<file path="config.mk">
export PLATFORM = asap7
export DESIGN_NAME = told_retire_queue_flat
export DESIGN_NICKNAME = d
export VERILOG_FILES = /design/src/rtl/told_retire_queue_if.sv /design/src/rtl/told_retire_queue.sv /design/src/flat_wrapper.sv
export SDC_FILE = /design/constraint.sdc
export NUM_CORES = 1
export LEC_CHECK = 0
export ABC_CLOCK_PERIOD_IN_PS = 830
export BUFFER_PORTS_ARGS = -buffer_cell BUFx2_ASAP7_75t_R
export CORE_UTILIZATION = 50
export CORNER = WC
export CTS_CLUSTER_DIAMETER = 15
export DETAILED_ROUTE_END_ITERATION = 8
export PLACE_DENSITY_LB_ADDON = 0.2
export SYNTH_ARGS = -nofsm -noshare
export SYNTH_HDL_FRONTEND = slang
export SYNTH_SLANG_ARGS = --single-unit
</file>
<file path="constraint.sdc">
# times in ps, capacitances in fF
create_clock -name clock -period 830 [get_ports clock]
set_clock_uncertainty 20 [all_clocks]
set_input_delay 83 -clock clock [delete_from_list [all_inputs] [get_ports clock]]
set_output_delay 83 -clock clock [all_outputs]
set_load 2 [all_outputs]
</file>
<file path="src/rtl/told_retire_queue_if.sv">
// +----------------------------------------------------------------------------+
// | told_retire_queue_if                                                       |
// | Dispatch / writeback / flush / freelist-retire bundle for the Told queue.  |
// | Rev 1.0                                                                    |
// +----------------------------------------------------------------------------+
`default_nettype none

interface told_retire_queue_if #(
  parameter int N        = 2,
  parameter int DEPTH    = 16,
  parameter int PR_COUNT = 64
);
  localparam int IDX_W = $clog2(DEPTH);
  localparam int TAG_W = $clog2(PR_COUNT);
  localparam int CNT_W = $clog2(DEPTH + 1);

  logic [N-1:0]             disp_valid;
  logic [N-1:0]             disp_has_dest;
  logic [N-1:0][TAG_W-1:0]  disp_told;
  logic [N-1:0][IDX_W-1:0]  disp_idx;
  logic [CNT_W-1:0]         free_slots;
  logic [N-1:0]             complete_valid;
  logic [N-1:0][IDX_W-1:0]  complete_idx;
  logic                     flush;
  logic [N-1:0]             retire_en;
  logic [N-1:0][TAG_W-1:0]  retire_reg;
  logic [N-1:0]             retire_valid;
  logic                     disp_overflow;

  modport master (
    output disp_valid, disp_has_dest, disp_told, complete_valid, complete_idx, flush,
    input  disp_idx, free_slots, retire_en, retire_reg, retire_valid, disp_overflow
  );

  modport slave (
    input  disp_valid, disp_has_dest, disp_told, complete_valid, complete_idx, flush,
    output disp_idx, free_slots, retire_en, retire_reg, retire_valid, disp_overflow
  );
endinterface

`default_nettype wire

</file>
<file path="src/rtl/told_retire_queue.sv">
// +----------------------------------------------------------------------------+
// | told_retire_queue                                                          |
// | In-order Told buffer; returns Told tags of oldest completed entries to the |
// | freelist. TRQ_COMPLETE_BYPASS_EN: same-cycle completion-to-retire path.    |
// | Rev 1.0                                                                    |
// +----------------------------------------------------------------------------+
`default_nettype none

module told_retire_queue #(
  parameter int N        = 2,
  parameter int DEPTH    = 16,
  parameter int PR_COUNT = 64
) (
  input  wire logic           clock,
  input  wire logic           reset_n,
  told_retire_queue_if.slave  bus
);
  localparam int IDX_W = $clog2(DEPTH);
  localparam int TAG_W = $clog2(PR_COUNT);
  localparam int CNT_W = $clog2(DEPTH + 1);
  localparam logic [CNT_W-1:0] C_DEPTH = CNT_W'(DEPTH);

  logic [IDX_W-1:0] r_head;
  logic [IDX_W-1:0] r_tail;
  logic [CNT_W-1:0] r_count;
  logic [DEPTH-1:0] r_valid;
  logic [DEPTH-1:0] r_done;
  logic [DEPTH-1:0] r_has_dest;
  logic [TAG_W-1:0] r_told [DEPTH];
  logic             r_overflow;

  logic [CNT_W-1:0] w_free;
  logic [CNT_W-1:0] w_k;
  logic [CNT_W-1:0] w_r;
  logic             w_accept;
  logic             w_run;
  logic [DEPTH-1:0] w_disp_hit;
  logic [DEPTH-1:0] w_comp_hit;
  logic [DEPTH-1:0] w_ret_hit;
  logic [DEPTH-1:0] w_done_eff;

  assign w_free             = C_DEPTH - r_count;
  assign bus.free_slots     = w_free;
  assign bus.disp_overflow  = r_overflow;

  for (genvar g = 0; g < N; g++) begin : g_disp_idx
    assign bus.disp_idx[g] = r_tail + IDX_W'(g);
  end

  // Dispatch is all-or-nothing: a partial accept would break in-order tagging.
  always_comb begin : dispatch_calc
    w_k = '0;
    for (int i = 0; i < N; i++) begin
      w_k = w_k + CNT_W'(bus.disp_valid[i]);
    end
    w_accept   = !bus.flush && (w_k <= w_free);
    w_disp_hit = '0;
    for (int i = 0; i < N; i++) begin
      if (w_accept && bus.disp_valid[i]) begin
        w_disp_hit[r_tail + IDX_W'(i)] = 1'b1;
      end
    end
  end

  always_comb begin : complete_calc
    w_comp_hit = '0;
    for (int i = 0; i < N; i++) begin
      if (bus.complete_valid[i] && !bus.flush) begin
        w_comp_hit[bus.complete_idx[i]] = 1'b1;
      end
    end
    w_comp_hit = w_comp_hit & r_valid & ~w_disp_hit;
`ifdef TRQ_COMPLETE_BYPASS_EN
    w_done_eff = r_done | w_comp_hit;
`else
    w_done_eff = r_done;
`endif
  end

  // Retire walks from head and stops at the first entry that is not done.
  always_comb begin : retire_calc
    w_r              = '0;
    w_run            = !bus.flush;
    w_ret_hit        = '0;
    bus.retire_valid = '0;
    bus.retire_en    = '0;
    bus.retire_reg   = '0;
    for (int i = 0; i < N; i++) begin
      if (w_run && (CNT_W'(i) < r_count) && r_valid[r_head + IDX_W'(i)]
          && w_done_eff[r_head + IDX_W'(i)]) begin
        w_r                          = w_r + CNT_W'(1);
        w_ret_hit[r_head + IDX_W'(i)] = 1'b1;
        bus.retire_valid[i]          = 1'b1;
        bus.retire_en[i]             = r_has_dest[r_head + IDX_W'(i)];
        bus.retire_reg[i]            = r_has_dest[r_head + IDX_W'(i)]
                                       ? r_told[r_head + IDX_W'(i)] : '0;
      end else begin
        w_run = 1'b0;
      end
    end
  end

  always_ff @(posedge clock or negedge reset_n) begin : state_reg
    if (!reset_n) begin
      r_head     <= '0;
      r_tail     <= '0;
      r_count    <= '0;
      r_valid    <= '0;
      r_done     <= '0;
      r_overflow <= 1'b0;
    end else begin
      if (!bus.flush && (w_k > w_free)) begin
        r_overflow <= 1'b1;
      end
      if (bus.flush) begin
        r_head  <= '0;
        r_tail  <= '0;
        r_count <= '0;
        r_valid <= '0;
        r_done  <= '0;
      end else begin
        r_head  <= r_head + w_r[IDX_W-1:0];
        if (w_accept) begin
          r_tail <= r_tail + w_k[IDX_W-1:0];
        end
        r_count <= r_count + (w_accept ? w_k : '0) - w_r;
        r_valid <= (r_valid & ~w_ret_hit) | w_disp_hit;
        r_done  <= (r_done & ~w_ret_hit & ~w_disp_hit) | (w_comp_hit & ~w_ret_hit);
      end
    end
  end

  // Payload is only observed behind valid/done, so it carries no reset.
  always_ff @(posedge clock) begin : payload_reg
    for (int i = 0; i < N; i++) begin
      if (w_accept && bus.disp_valid[i]) begin
        r_told[r_tail + IDX_W'(i)]     <= bus.disp_told[i];
        r_has_dest[r_tail + IDX_W'(i)] <= bus.disp_has_dest[i];
      end
    end
  end

endmodule

`default_nettype wire

</file>
<file path="src/flat_wrapper.sv">
// flat-port wrapper written by rule: the top's interface ports become plain ports
module told_retire_queue_flat 
#(
  parameter int N        = 2,
  parameter int DEPTH    = 16,
  parameter int PR_COUNT = 64
)
  (clock, reset_n, bus_disp_valid, bus_disp_has_dest, bus_disp_told, bus_complete_valid, bus_complete_idx, bus_flush, bus_disp_idx, bus_free_slots, bus_retire_en, bus_retire_reg, bus_retire_valid, bus_disp_overflow);
  told_retire_queue_if #(.N(N), .DEPTH(DEPTH), .PR_COUNT(PR_COUNT)) bus_i ();
  input  wire logic clock;
  input  wire logic reset_n;
  input wire logic [$bits(bus_i.disp_valid)-1:0] bus_disp_valid;
  input wire logic [$bits(bus_i.disp_has_dest)-1:0] bus_disp_has_dest;
  input wire logic [$bits(bus_i.disp_told)-1:0] bus_disp_told;
  input wire logic [$bits(bus_i.complete_valid)-1:0] bus_complete_valid;
  input wire logic [$bits(bus_i.complete_idx)-1:0] bus_complete_idx;
  input wire logic [$bits(bus_i.flush)-1:0] bus_flush;
  output wire logic [$bits(bus_i.disp_idx)-1:0] bus_disp_idx;
  output wire logic [$bits(bus_i.free_slots)-1:0] bus_free_slots;
  output wire logic [$bits(bus_i.retire_en)-1:0] bus_retire_en;
  output wire logic [$bits(bus_i.retire_reg)-1:0] bus_retire_reg;
  output wire logic [$bits(bus_i.retire_valid)-1:0] bus_retire_valid;
  output wire logic [$bits(bus_i.disp_overflow)-1:0] bus_disp_overflow;
  assign bus_i.disp_valid = bus_disp_valid;
  assign bus_i.disp_has_dest = bus_disp_has_dest;
  assign bus_i.disp_told = bus_disp_told;
  assign bus_i.complete_valid = bus_complete_valid;
  assign bus_i.complete_idx = bus_complete_idx;
  assign bus_i.flush = bus_flush;
  assign bus_disp_idx = bus_i.disp_idx;
  assign bus_free_slots = bus_i.free_slots;
  assign bus_retire_en = bus_i.retire_en;
  assign bus_retire_reg = bus_i.retire_reg;
  assign bus_retire_valid = bus_i.retire_valid;
  assign bus_disp_overflow = bus_i.disp_overflow;
  told_retire_queue #(.N(N), .DEPTH(DEPTH), .PR_COUNT(PR_COUNT)) u_core (.clock(clock), .reset_n(reset_n), .bus(bus_i));
endmodule
</file>
Word-level counts from Yosys, hierarchy flattened
Memory sizes are Yosys's and may differ from the RTL's.
Index checks and enable logic that the tools add are counted.

word-level totals
  flip-flop bits (word level) = 62
  RAM bits = 96
  input port bits = 29
  output and inout port bits = 30
  word-level logic and storage cells = 122
  memories kept = 1

operators by class
  add/sub/neg operators = 9
  $lt $le $gt $ge = 16
  multiplexer cells = 56
  bitwise operators = 13
  reductions and logical operators = 20

memories
  memory         depth  width  read ports  clocked after memory_dff  wr ports  RTL line                 source
  u_core.r_told  16     6      2           0                         2         told_retire_queue.sv:29  logic [TAG_W-1:0] r_told [DEPTH];

operator list
  cell                                                                   count
  16-bit 2-to-1 mux                                                      10
  16-bit bitwise AND                                                     6
  16-bit bitwise OR                                                      5
  16-bit bitwise mux                                                     2
  16-bit inverter                                                        2
  4-bit by 5-bit < comparator with 1-bit output, second input constant   6
  1-bit binary-select mux with 4-bit select                              6
  1-bit demux with 4-bit select                                          6
  4-bit by 1-bit >= comparator with 1-bit output, second input constant  6
  6-bit 2-to-1 mux                                                       4
  1-bit 2-to-1 mux                                                       22
  1-bit logical AND                                                      18
  5-bit 2-to-1 mux                                                       3
  4-bit 2-to-1 mux                                                       3
  1-bit by 5-bit < comparator with 1-bit output, first input constant    2
  4-bit by 1-bit adder with 4-bit output, second input constant          2
  4-bit adder                                                            2
  5-bit adder                                                            1
  5-bit > comparator                                                     1
  5-bit <= comparator                                                    1
  5-bit subtractor                                                       1
  5-bit subtractor, first input constant                                 1
  1-bit by 1-bit adder with 2-bit output                                 1
  1-bit by 1-bit adder with 2-bit output, second input constant          1
  other kinds (2)                                                        2

Longest topological paths before layout
Gate-level depths: netlist of the first run.

  depth in word-level cells = 14
  gate-level depth with buffers = 16

Worst setup path before layout of the first run
Ideal clock, no wire load.

  kind = register -> register
  start point = register u_core.r_head[2]
  end point = register u_core.r_count[3]
  setup time = 33.9 ps
  arrival = 843.8 ps
  setup slack = -67.8 ps
  cell stages (with the launch flop) = 15
  buffers on the path = 2
  period minus slack after synthesis = 897.8 ps
  cells stage by stage = DFFASRHQNx1 > BUFx2 > OA211x2 > OA33x2 > AND3x1 > NAND2x2 > INVx2 > BUFx2 > AND2x2 > FAx1 > FAx1 > FAx1 > XNOR2x2 > XNOR2x2 > AND2x2

between the ends
  word-level cells in the longest chain between the ends = 11
  elaborated cells on any way between the ends = 20

ends and longest elaborated chain
  item                                                                            RTL line                  source
  from (decl)                                                                     told_retire_queue.sv:23   logic [IDX_W-1:0] r_head;
  from (signal assigned)                                                          told_retire_queue.sv:122  r_head <= r_head + w_r[IDX_W-1:0];
  branches (longest 8 deep; another with 4-bit by 1-bit adder with 4-bit output)  n/a
  5-bit 2-to-1 mux *                                                              told_retire_queue.sv:89   if (w_run && (CNT_W'(i) < r_count) && r_valid[r_head + IDX_W'(i)]
  5-bit subtractor *                                                              told_retire_queue.sv:126  r_count <= r_count + (w_accept ? w_k : '0) - w_r;
  5-bit 2-to-1 mux *                                                              told_retire_queue.sv:115  if (bus.flush) begin
  to (signal assigned)                                                            told_retire_queue.sv:126
  to (decl)                                                                       told_retire_queue.sv:25   logic [CNT_W-1:0] r_count;

Every way passes the cells marked *. The select of a mux whose other input is x is not followed.
A chain may end at the register's enable or synchronous reset.

Worst setup path after layout of the first run
  start point = register u_core.r_head[1]
  end point = output port bus_retire_reg[10]

between the ends
  word-level cells in the longest chain between the ends = 9
  elaborated cells on any way between the ends = 20

ends and longest elaborated chain
  item                                                                            RTL line                 source
  branches (longest 8 deep; another with 4-bit by 1-bit adder with 4-bit output)  n/a
  6-bit 2-to-1 mux *                                                              told_retire_queue.sv:89
  to (decl)                                                                       flat_wrapper.sv:21       output wire logic [$bits(bus_i.retire_reg)-1:0] bus_retire_reg;

Marked as above.

==> impl_results.md, run 1 <==
- Levels on crit path: 11
- Crit-path leading delay family: compound AO/OA/AOI/OAI gates
- Switching part of the total: 32.4%
- Main synth FF type: DFFHQNx1
- Achievable Freq: 1190 MHz
- Worst setup SP type: register
- Clk buf depth: 2
- GP Congestion: 0.635
- Final core utilization: 55.0%
- Die extent in y: 20.4 um
- Die ar.: 417 um2
- Row cnt: 67
- Gate power share: 36.2%
- GRT Resource Usage Total: 13.9%
- CP Class: register to output port
- Starting density of the core: 51.1%
- CTS H-Tree Depth: 4
- Share of cells above drive strength 1: 34.2%
- Outcome: complete, but fails checks
- DIE WIDTH: 20.4 um
- Total power: 0.684 mW
- Fin worst setup slack: -11.3 ps
- R2r setup slk: -9 ps
- Clock Tree Root: BUFx4
- Vias/cell: 8.89
- CTS buffer count: 17
- Failing checks: negative setup slack
- Layout filler cell count: 1,815
- Pre-CTS worst setup slack: 5.42 ps
- Post-synth cell types: 51
- Final cell count without fillers: 1,634
- Vias in the first global route: 12,100
- Syn Area/Cell: 0.119 um2
- DRT Wirelength: 4.85 mm
- Final layout net count: 1,520
- Antenna Nets Post-Route: 0
- Top Layer Used: M7
- Buf/Inv on CP: 4
- Most common cell on crit path: BUFx6f
- RSZ-0062 raised after global routing: yes
- Io pins: 59
- Iteration-0 DRC Markers: 495
- Core Area: 332 um2
- Seq pwr share: 39.1%
- Hold WC Path Type: input port to asynchronous set/reset pin
- Reg2reg path depth: 14
- Ys async rst share: 29.1%
- WL per Instance: 2.97 um
- M4 wire length: 787 um
- Flops & latches, synth: 158
- PwrDens: 3740 nW/um2
- Final hold violation count: 0
- Largest fanout on the critical path: 7
- Residual DRC: 0
- Peak VDD IR: 1470 uV
- Final hold slack: 7.36 ps
- CP max stage cell: DFFASRHQNx1
- Drt first pass iters: 5
- Total congestion overflow: 0
- Setup TNS Final: -81.2 ps
- DP Wirelength: 3.41 mm
- CP endpoint: bus_retire_reg[10]
- Fin crit share: 101%
- Most frequent cells in the layout: 163 x AO21x1, 149 x NAND2x1, 126 x INVx1
- Vias: 14,500
- Worst path max stage delay: 106 ps
- Max-cap violations: 0
- Post-DP Area: 174 um2
- P&R area growth vs syn: 7.65%
- Sink Count: 158
- Antenna Cells: 0
- Worst-margin pin slew: 267 ps
- Synthesis Warnings: 1
- Worst path arrival time: 738 ps
- Synth Instances: 1,424
- CTS tree: done
- First-pass GRT wire length: 7.03 mm
- Switch Pwr: 0.222 mW
- Port bufs: 58
- Crit-path cells: BUFx6f > BUFx6f > OR3x2 > AO221x1 > OA33x2 > AND4x2 > AND3x2 > BUFx6f > OA211x2 > OA21x2 > BUFx2
- Slew headroom: 16.4%
- Clock-pin slew on the worst setup and hold paths: 27 ps
- Minimum clock period: 841 ps
- Critical Path RT: 727 ps
- DR WL M3: 2.20 mm
- Internal Power: 0.460 mW
- Clock latency on the worst-skew pair: 130 ps
- Critical Path Start: u_core.r_head[1]
- R2R Path Start: u_core.r_head[1]
- Crit path capture type: output port
- Setup violators final: 8
- Commonest non-fill, non-tap cell in the layout: AO21x1
- Largest net degree at the start of global routing: 96
- Fin area: 183 um2
- Post-synthesis cell area: 170 um2
- Power share of the clock group: 24.7%
- Seq/Total Area, Yosys: 29.5%
- Reg2Reg Capture Point: u_core.r_count[3]
- Slew Limit Fails: 0
- Placed cell count: 1,584
- WL M2: 1.74 mm
- Leakage: 2400 nW
## sequential cells by signal (all words and copies together), names as in the netlist
signal	cells
u_core.r_told	96
u_core.r_done	16
u_core.r_has_dest	16
u_core.r_valid	16
u_core.r_count	5
u_core.r_head	4
u_core.r_tail	4
u_core.bus.disp_overflow	1
## repair_timing
item                       in CTS  in global routing
setup endpoints to repair      15                 16
gates cloned                    0                  1
gates resized for setup        22                 16
pin swaps                       9                  6
hold buffers                    4                  4
setup buffers                   8                  2
hold endpoints to repair       14                  7
## power groups by stage
stage	Clock (mW)	Sequential [mW]	Combinational (mW)
floorplan	0	0.267	0.211
global placement	0	0.272	0.241
detailed placement	0	0.272	0.243
CTS	0.168	0.267	0.245
global route	0.175	0.270	0.257
finish	0.169	0.267	0.248
## synthesized netlist by cell type (3+ instances only)
cell         instances  area share [%]
AND2x2             105             5.4
AND3x1              85             4.4
AND4x1              16            0.96
AND4x2               3            0.21
AND5x1               6            0.41
AO21x1             163             8.4
AO221x1             13             1.1
AO222x2              4            0.41
AO22x1               7            0.54
AO31x2               3            0.41
AO32x1              49             3.4
AOI211x1             8            0.83
AOI21x1             37             2.5
AOI221x1             4            0.48
AOI22x1             15             1.3
BUFx2              101             4.3
BUFx3               16            0.83
BUFx6f               5            0.43
DFFASRHQNx1         46              10
DFFHQNx1           112              19
FAx1                 3            0.36
INVx1              126             3.2
INVx2                3            0.10
NAND2x1            150             7.7
NAND3x1              6            0.57
NOR2x1              25             1.3
NOR2x2               3            0.26
OA211x2            101             6.9
OA21x2              80             4.8
OA222x2              3            0.31
OA33x2               6            0.52
OAI21x1             15             1.0
OAI22x1              9            0.77
OR2x2               24             1.2
OR3x1               37             1.9
OR4x1                8            0.48
XNOR2x2             10            0.95
## worst register-to-register path, stage delays in order (launching register included)
cell and delay [ps]:
DFFASRHQNx1 106, BUFx6f 43, BUFx6f 28, OR3x2 67, NAND3x1 31, OA33x2 42, AND4x2 55, AND3x2 51
AND2x4 35, FAx1 92, FAx1 72, FAx1 45, XNOR2x2 50, XNOR2x2 43, AND2x2 28
## final cells by class
class                           instances  area (um2)  share of cell area, %
Sequential cell                       158        50.1                   27.4
Clock inverter                         10        1.34                  0.735
Tie cell                               46        2.01                   1.10
Tap cell                              134        3.91                   2.14
Timing Repair Buffer                  123        10.7                   5.84
Inverter                              129        5.74                   3.15
Multi-Input combinational cell       1013         104                   57.2
Clock buffer                           21        4.43                   2.43
## metal layers
metal  vias to the layer above  track usage [%]
M7                           -            0.313
M6                           4                0
M5                          10             2.87
M4                          97             4.73
M3                        1308             25.3
M2                        7949             34.8
M1                        5156                -
## worst min-delay path by stage
| stage | to | start | slack, ps | depth (start not counted) |
|---|---|---|---|---|
| finish | u_core.r_count[3] | reset_n | 7 | 4 |
| global route | u_core.r_told[5][5] | bus_disp_told[11] | 1 | 2 |
| CTS | u_core.r_has_dest[12] | bus_disp_has_dest[0] | 0.3 | 2 |
| detailed placement | u_core.r_told[3][2] | u_core.r_told[3][2] | 57 | 1 |
| global placement | u_core.r_told[3][2] | u_core.r_told[3][2] | 57 | 1 |
| floorplan | u_core.bus.disp_overflow | reset_n | 35 | 0 |
## cell families after synthesis
logic type	count (synthesis)	synth area share, %
buf+inv	252	9.10
other cells	1	0.0258
simple gates	478	25.8
fa+ha+maj	4	0.438
compound gates	519	34.0
xor+xnor	12	1.13
flops	158	29.5
No activity file was read; power rests on OpenSTA's default activity.
==> run 2, diff against run 1 <==
- CTS_BUF_LIST: unset -> BUFx16f_ASAP7_75t_R
==> run 2 against run 1 <==
  * The flow now finishes without violations
  * Clock power rose by 25%
  * Cell area rose by 0.14%
  * Flip-flop and latch count unchanged
  * Register-to-register slack better by 18 ps
  * Critical path depth is 1 higher
  * Combinational power is essentially flat
  * Sequential share of layout area about the same
  * Routed wire length fell by 0.31%
  * Sequential power hardly changed
  * Highest routed layer unchanged
==> impl_results.md, run 2 (synthesis gave the netlist of run 1 again) <==
- Outcome: finished clean
- Core Area: 332 um2
- Die extent in y: 20.4 um
- Worst setup SP type: register
- Total congestion overflow: 0
- Final hold violation count: 0
- DR WL M3: 2.18 mm
- Share of cells above drive strength 1: 33.9%
- Row cnt: 67
- Fin worst setup slack: 5.83 ps
- CTS tree: done
- Crit-path cells: BUFx6f > BUFx12f > NAND2x1 > OA211x2 > OA33x2 > AND3x2 > NAND2x2 > INVx2 > BUFx5 > OA211x2 > OA21x2 > BUFx2
- Most common cell on crit path: OA211x2
- WL M2: 1.73 mm
- DIE WIDTH: 20.4 um
- CTS H-Tree Depth: 4
- Worst path max stage delay: 93 ps
- Antenna Cells: 0
- Clock Tree Root: BUFx16f
- Starting density of the core: 51.1%
- CP Class: register to output port
- Slew headroom: 16.4%
- Die ar.: 417 um2
- Largest fanout on the critical path: 25
- Commonest non-fill, non-tap cell in the layout: AO21x1
- Critical Path RT: 727 ps
- Worst path arrival time: 721 ps
- Fin crit share: 99.3%
- Clock latency on the worst-skew pair: 86 ps
- Slew Limit Fails: 0
- Vias in the first global route: 12,200
- Io pins: 59
- Final core utilization: 55.1%
- M4 wire length: 788 um
- Clk buf depth: 2
- Drt first pass iters: 4
- DP Wirelength: 3.41 mm
- Port bufs: 58
- Reg2reg path depth: 13
- CP max stage cell: DFFASRHQNx1
- Most frequent cells in the layout: 163 x AO21x1, 149 x NAND2x1, 127 x INVx1
- GRT Resource Usage Total: 13.9%
- Iteration-0 DRC Markers: 456
- Worst-margin pin slew: 268 ps
- Final layout net count: 1,514
- Crit path capture type: output port
- PwrDens: 3970 nW/um2
- Largest net degree at the start of global routing: 96
- Largest register FFs: 96
- Clock-pin slew on the worst setup and hold paths: 19 ps
- Setup violators final: 0
- Reg with most FFs: u_core.r_told
- Minimum clock period: 824 ps
- Vias/cell: 8.85
- Antenna Nets Post-Route: 0
- Achievable Freq: 1210 MHz
- Peak VDD IR: 1890 uV
- Sink Count: 158
- P&R area growth vs syn: 7.80%
- GP Congestion: 0.635
- DRT Wirelength: 4.83 mm
- CTS buffer count: 17
- RSZ-0062 raised after global routing: yes
- Hold WC Path Type: input port to asynchronous set/reset pin
- Leakage: 2390 nW
- Vias: 14,400
- Max-cap violations: 0
- WL per Instance: 2.97 um
- First-pass GRT wire length: 7.05 mm
- Pre-CTS worst setup slack: 5.42 ps
- Residual DRC: 0
==> run 2: cell types whose count changed in the layout (fill, tap and decap cells not counted), moves of 2 or more <==
cell / change
INVx2: +2
BUFx2: -6
BUFx3: +5
BUFx10: -16
BUFx4f: -3
BUFx24: -3
BUFx16f: +18
==> run 2: final timing paths <==
kind / start / to / slack [ps]
setup / recovery: u_core.r_head[1] / bus_retire_reg[8] / 6
hold / removal: reset_n / u_core.r_valid[1] / 28
setup reg to reg: u_core.r_head[2] / u_core.r_count[3] / 9
hold reg to reg: u_core.r_told[3][2] / u_core.r_told[3][2] / 57
max in group asynchronous: reset_n / u_core.r_valid[8] / 588
min in group clock: bus_disp_has_dest[0] / u_core.r_has_dest[12] / 50
==> run 2: power by group <==
group | switching (mW) | internal (mW) | total [mW]
registers | 0.0329 | 0.235 | 0.268
logic | 0.113 | 0.131 | 0.246
clock network | 0.0837 | 0.128 | 0.212
==> run 2: layout make-up <==
cell class | instances | area (um2)
clock buffers | 19 | 6.09
fillers | 1803 | 149
inverters | 129 | 5.73
multi-input cells | 1013 | 104
clock inverters | 12 | 1.44
repair buffers | 117 | 9.27
well taps | 134 | 3.91
tie cells | 46 | 2.01
flip-flops and latches | 158 | 50.1
==> run 2: per-layer routing <==
metal	vias to the layer above	GRT usage, %	share of wire, %
M7	-	0.313	0.25
M6	4	0.244	0.19
M5	12	3.00	2.4
M4	111	4.54	16
M3	1308	25.6	45
M2	7836	34.6	36
M1	5143	-	-
==> run 2: what timing repair did <==
item | CTS | global route
setup endpoints to repair | 14 | 9
endpoints found under the hold margin | 12 | 0
setup buffers | 5 | 6
hold buffers | 3 | 0
pin swaps | 4 | 7
resized for setup | 9 | 4
==> run 2: critical path, delay by kind of cell (launching register included) <==
family	cells	cell delay, ps
simple gates	3	86
compound gates	4	252
buf+inv	5	189
flops	1	93
==> run 2: through the flow <==
step                      power, mW  hold WS (ps)  setup TNS [ps]  instance area (um2)  std cells
after floorplan               0.478          34.8           -15.7                  172       1469
after global placement        0.514          56.5               0                  174       1584
after detailed placement      0.515          57.4               0                  174       1584
after CTS                     0.724          19.3               0                  182       1622
after global routing          0.744          27.9           -70.6                  183       1628
final                         0.726          27.7               0                  183       1628
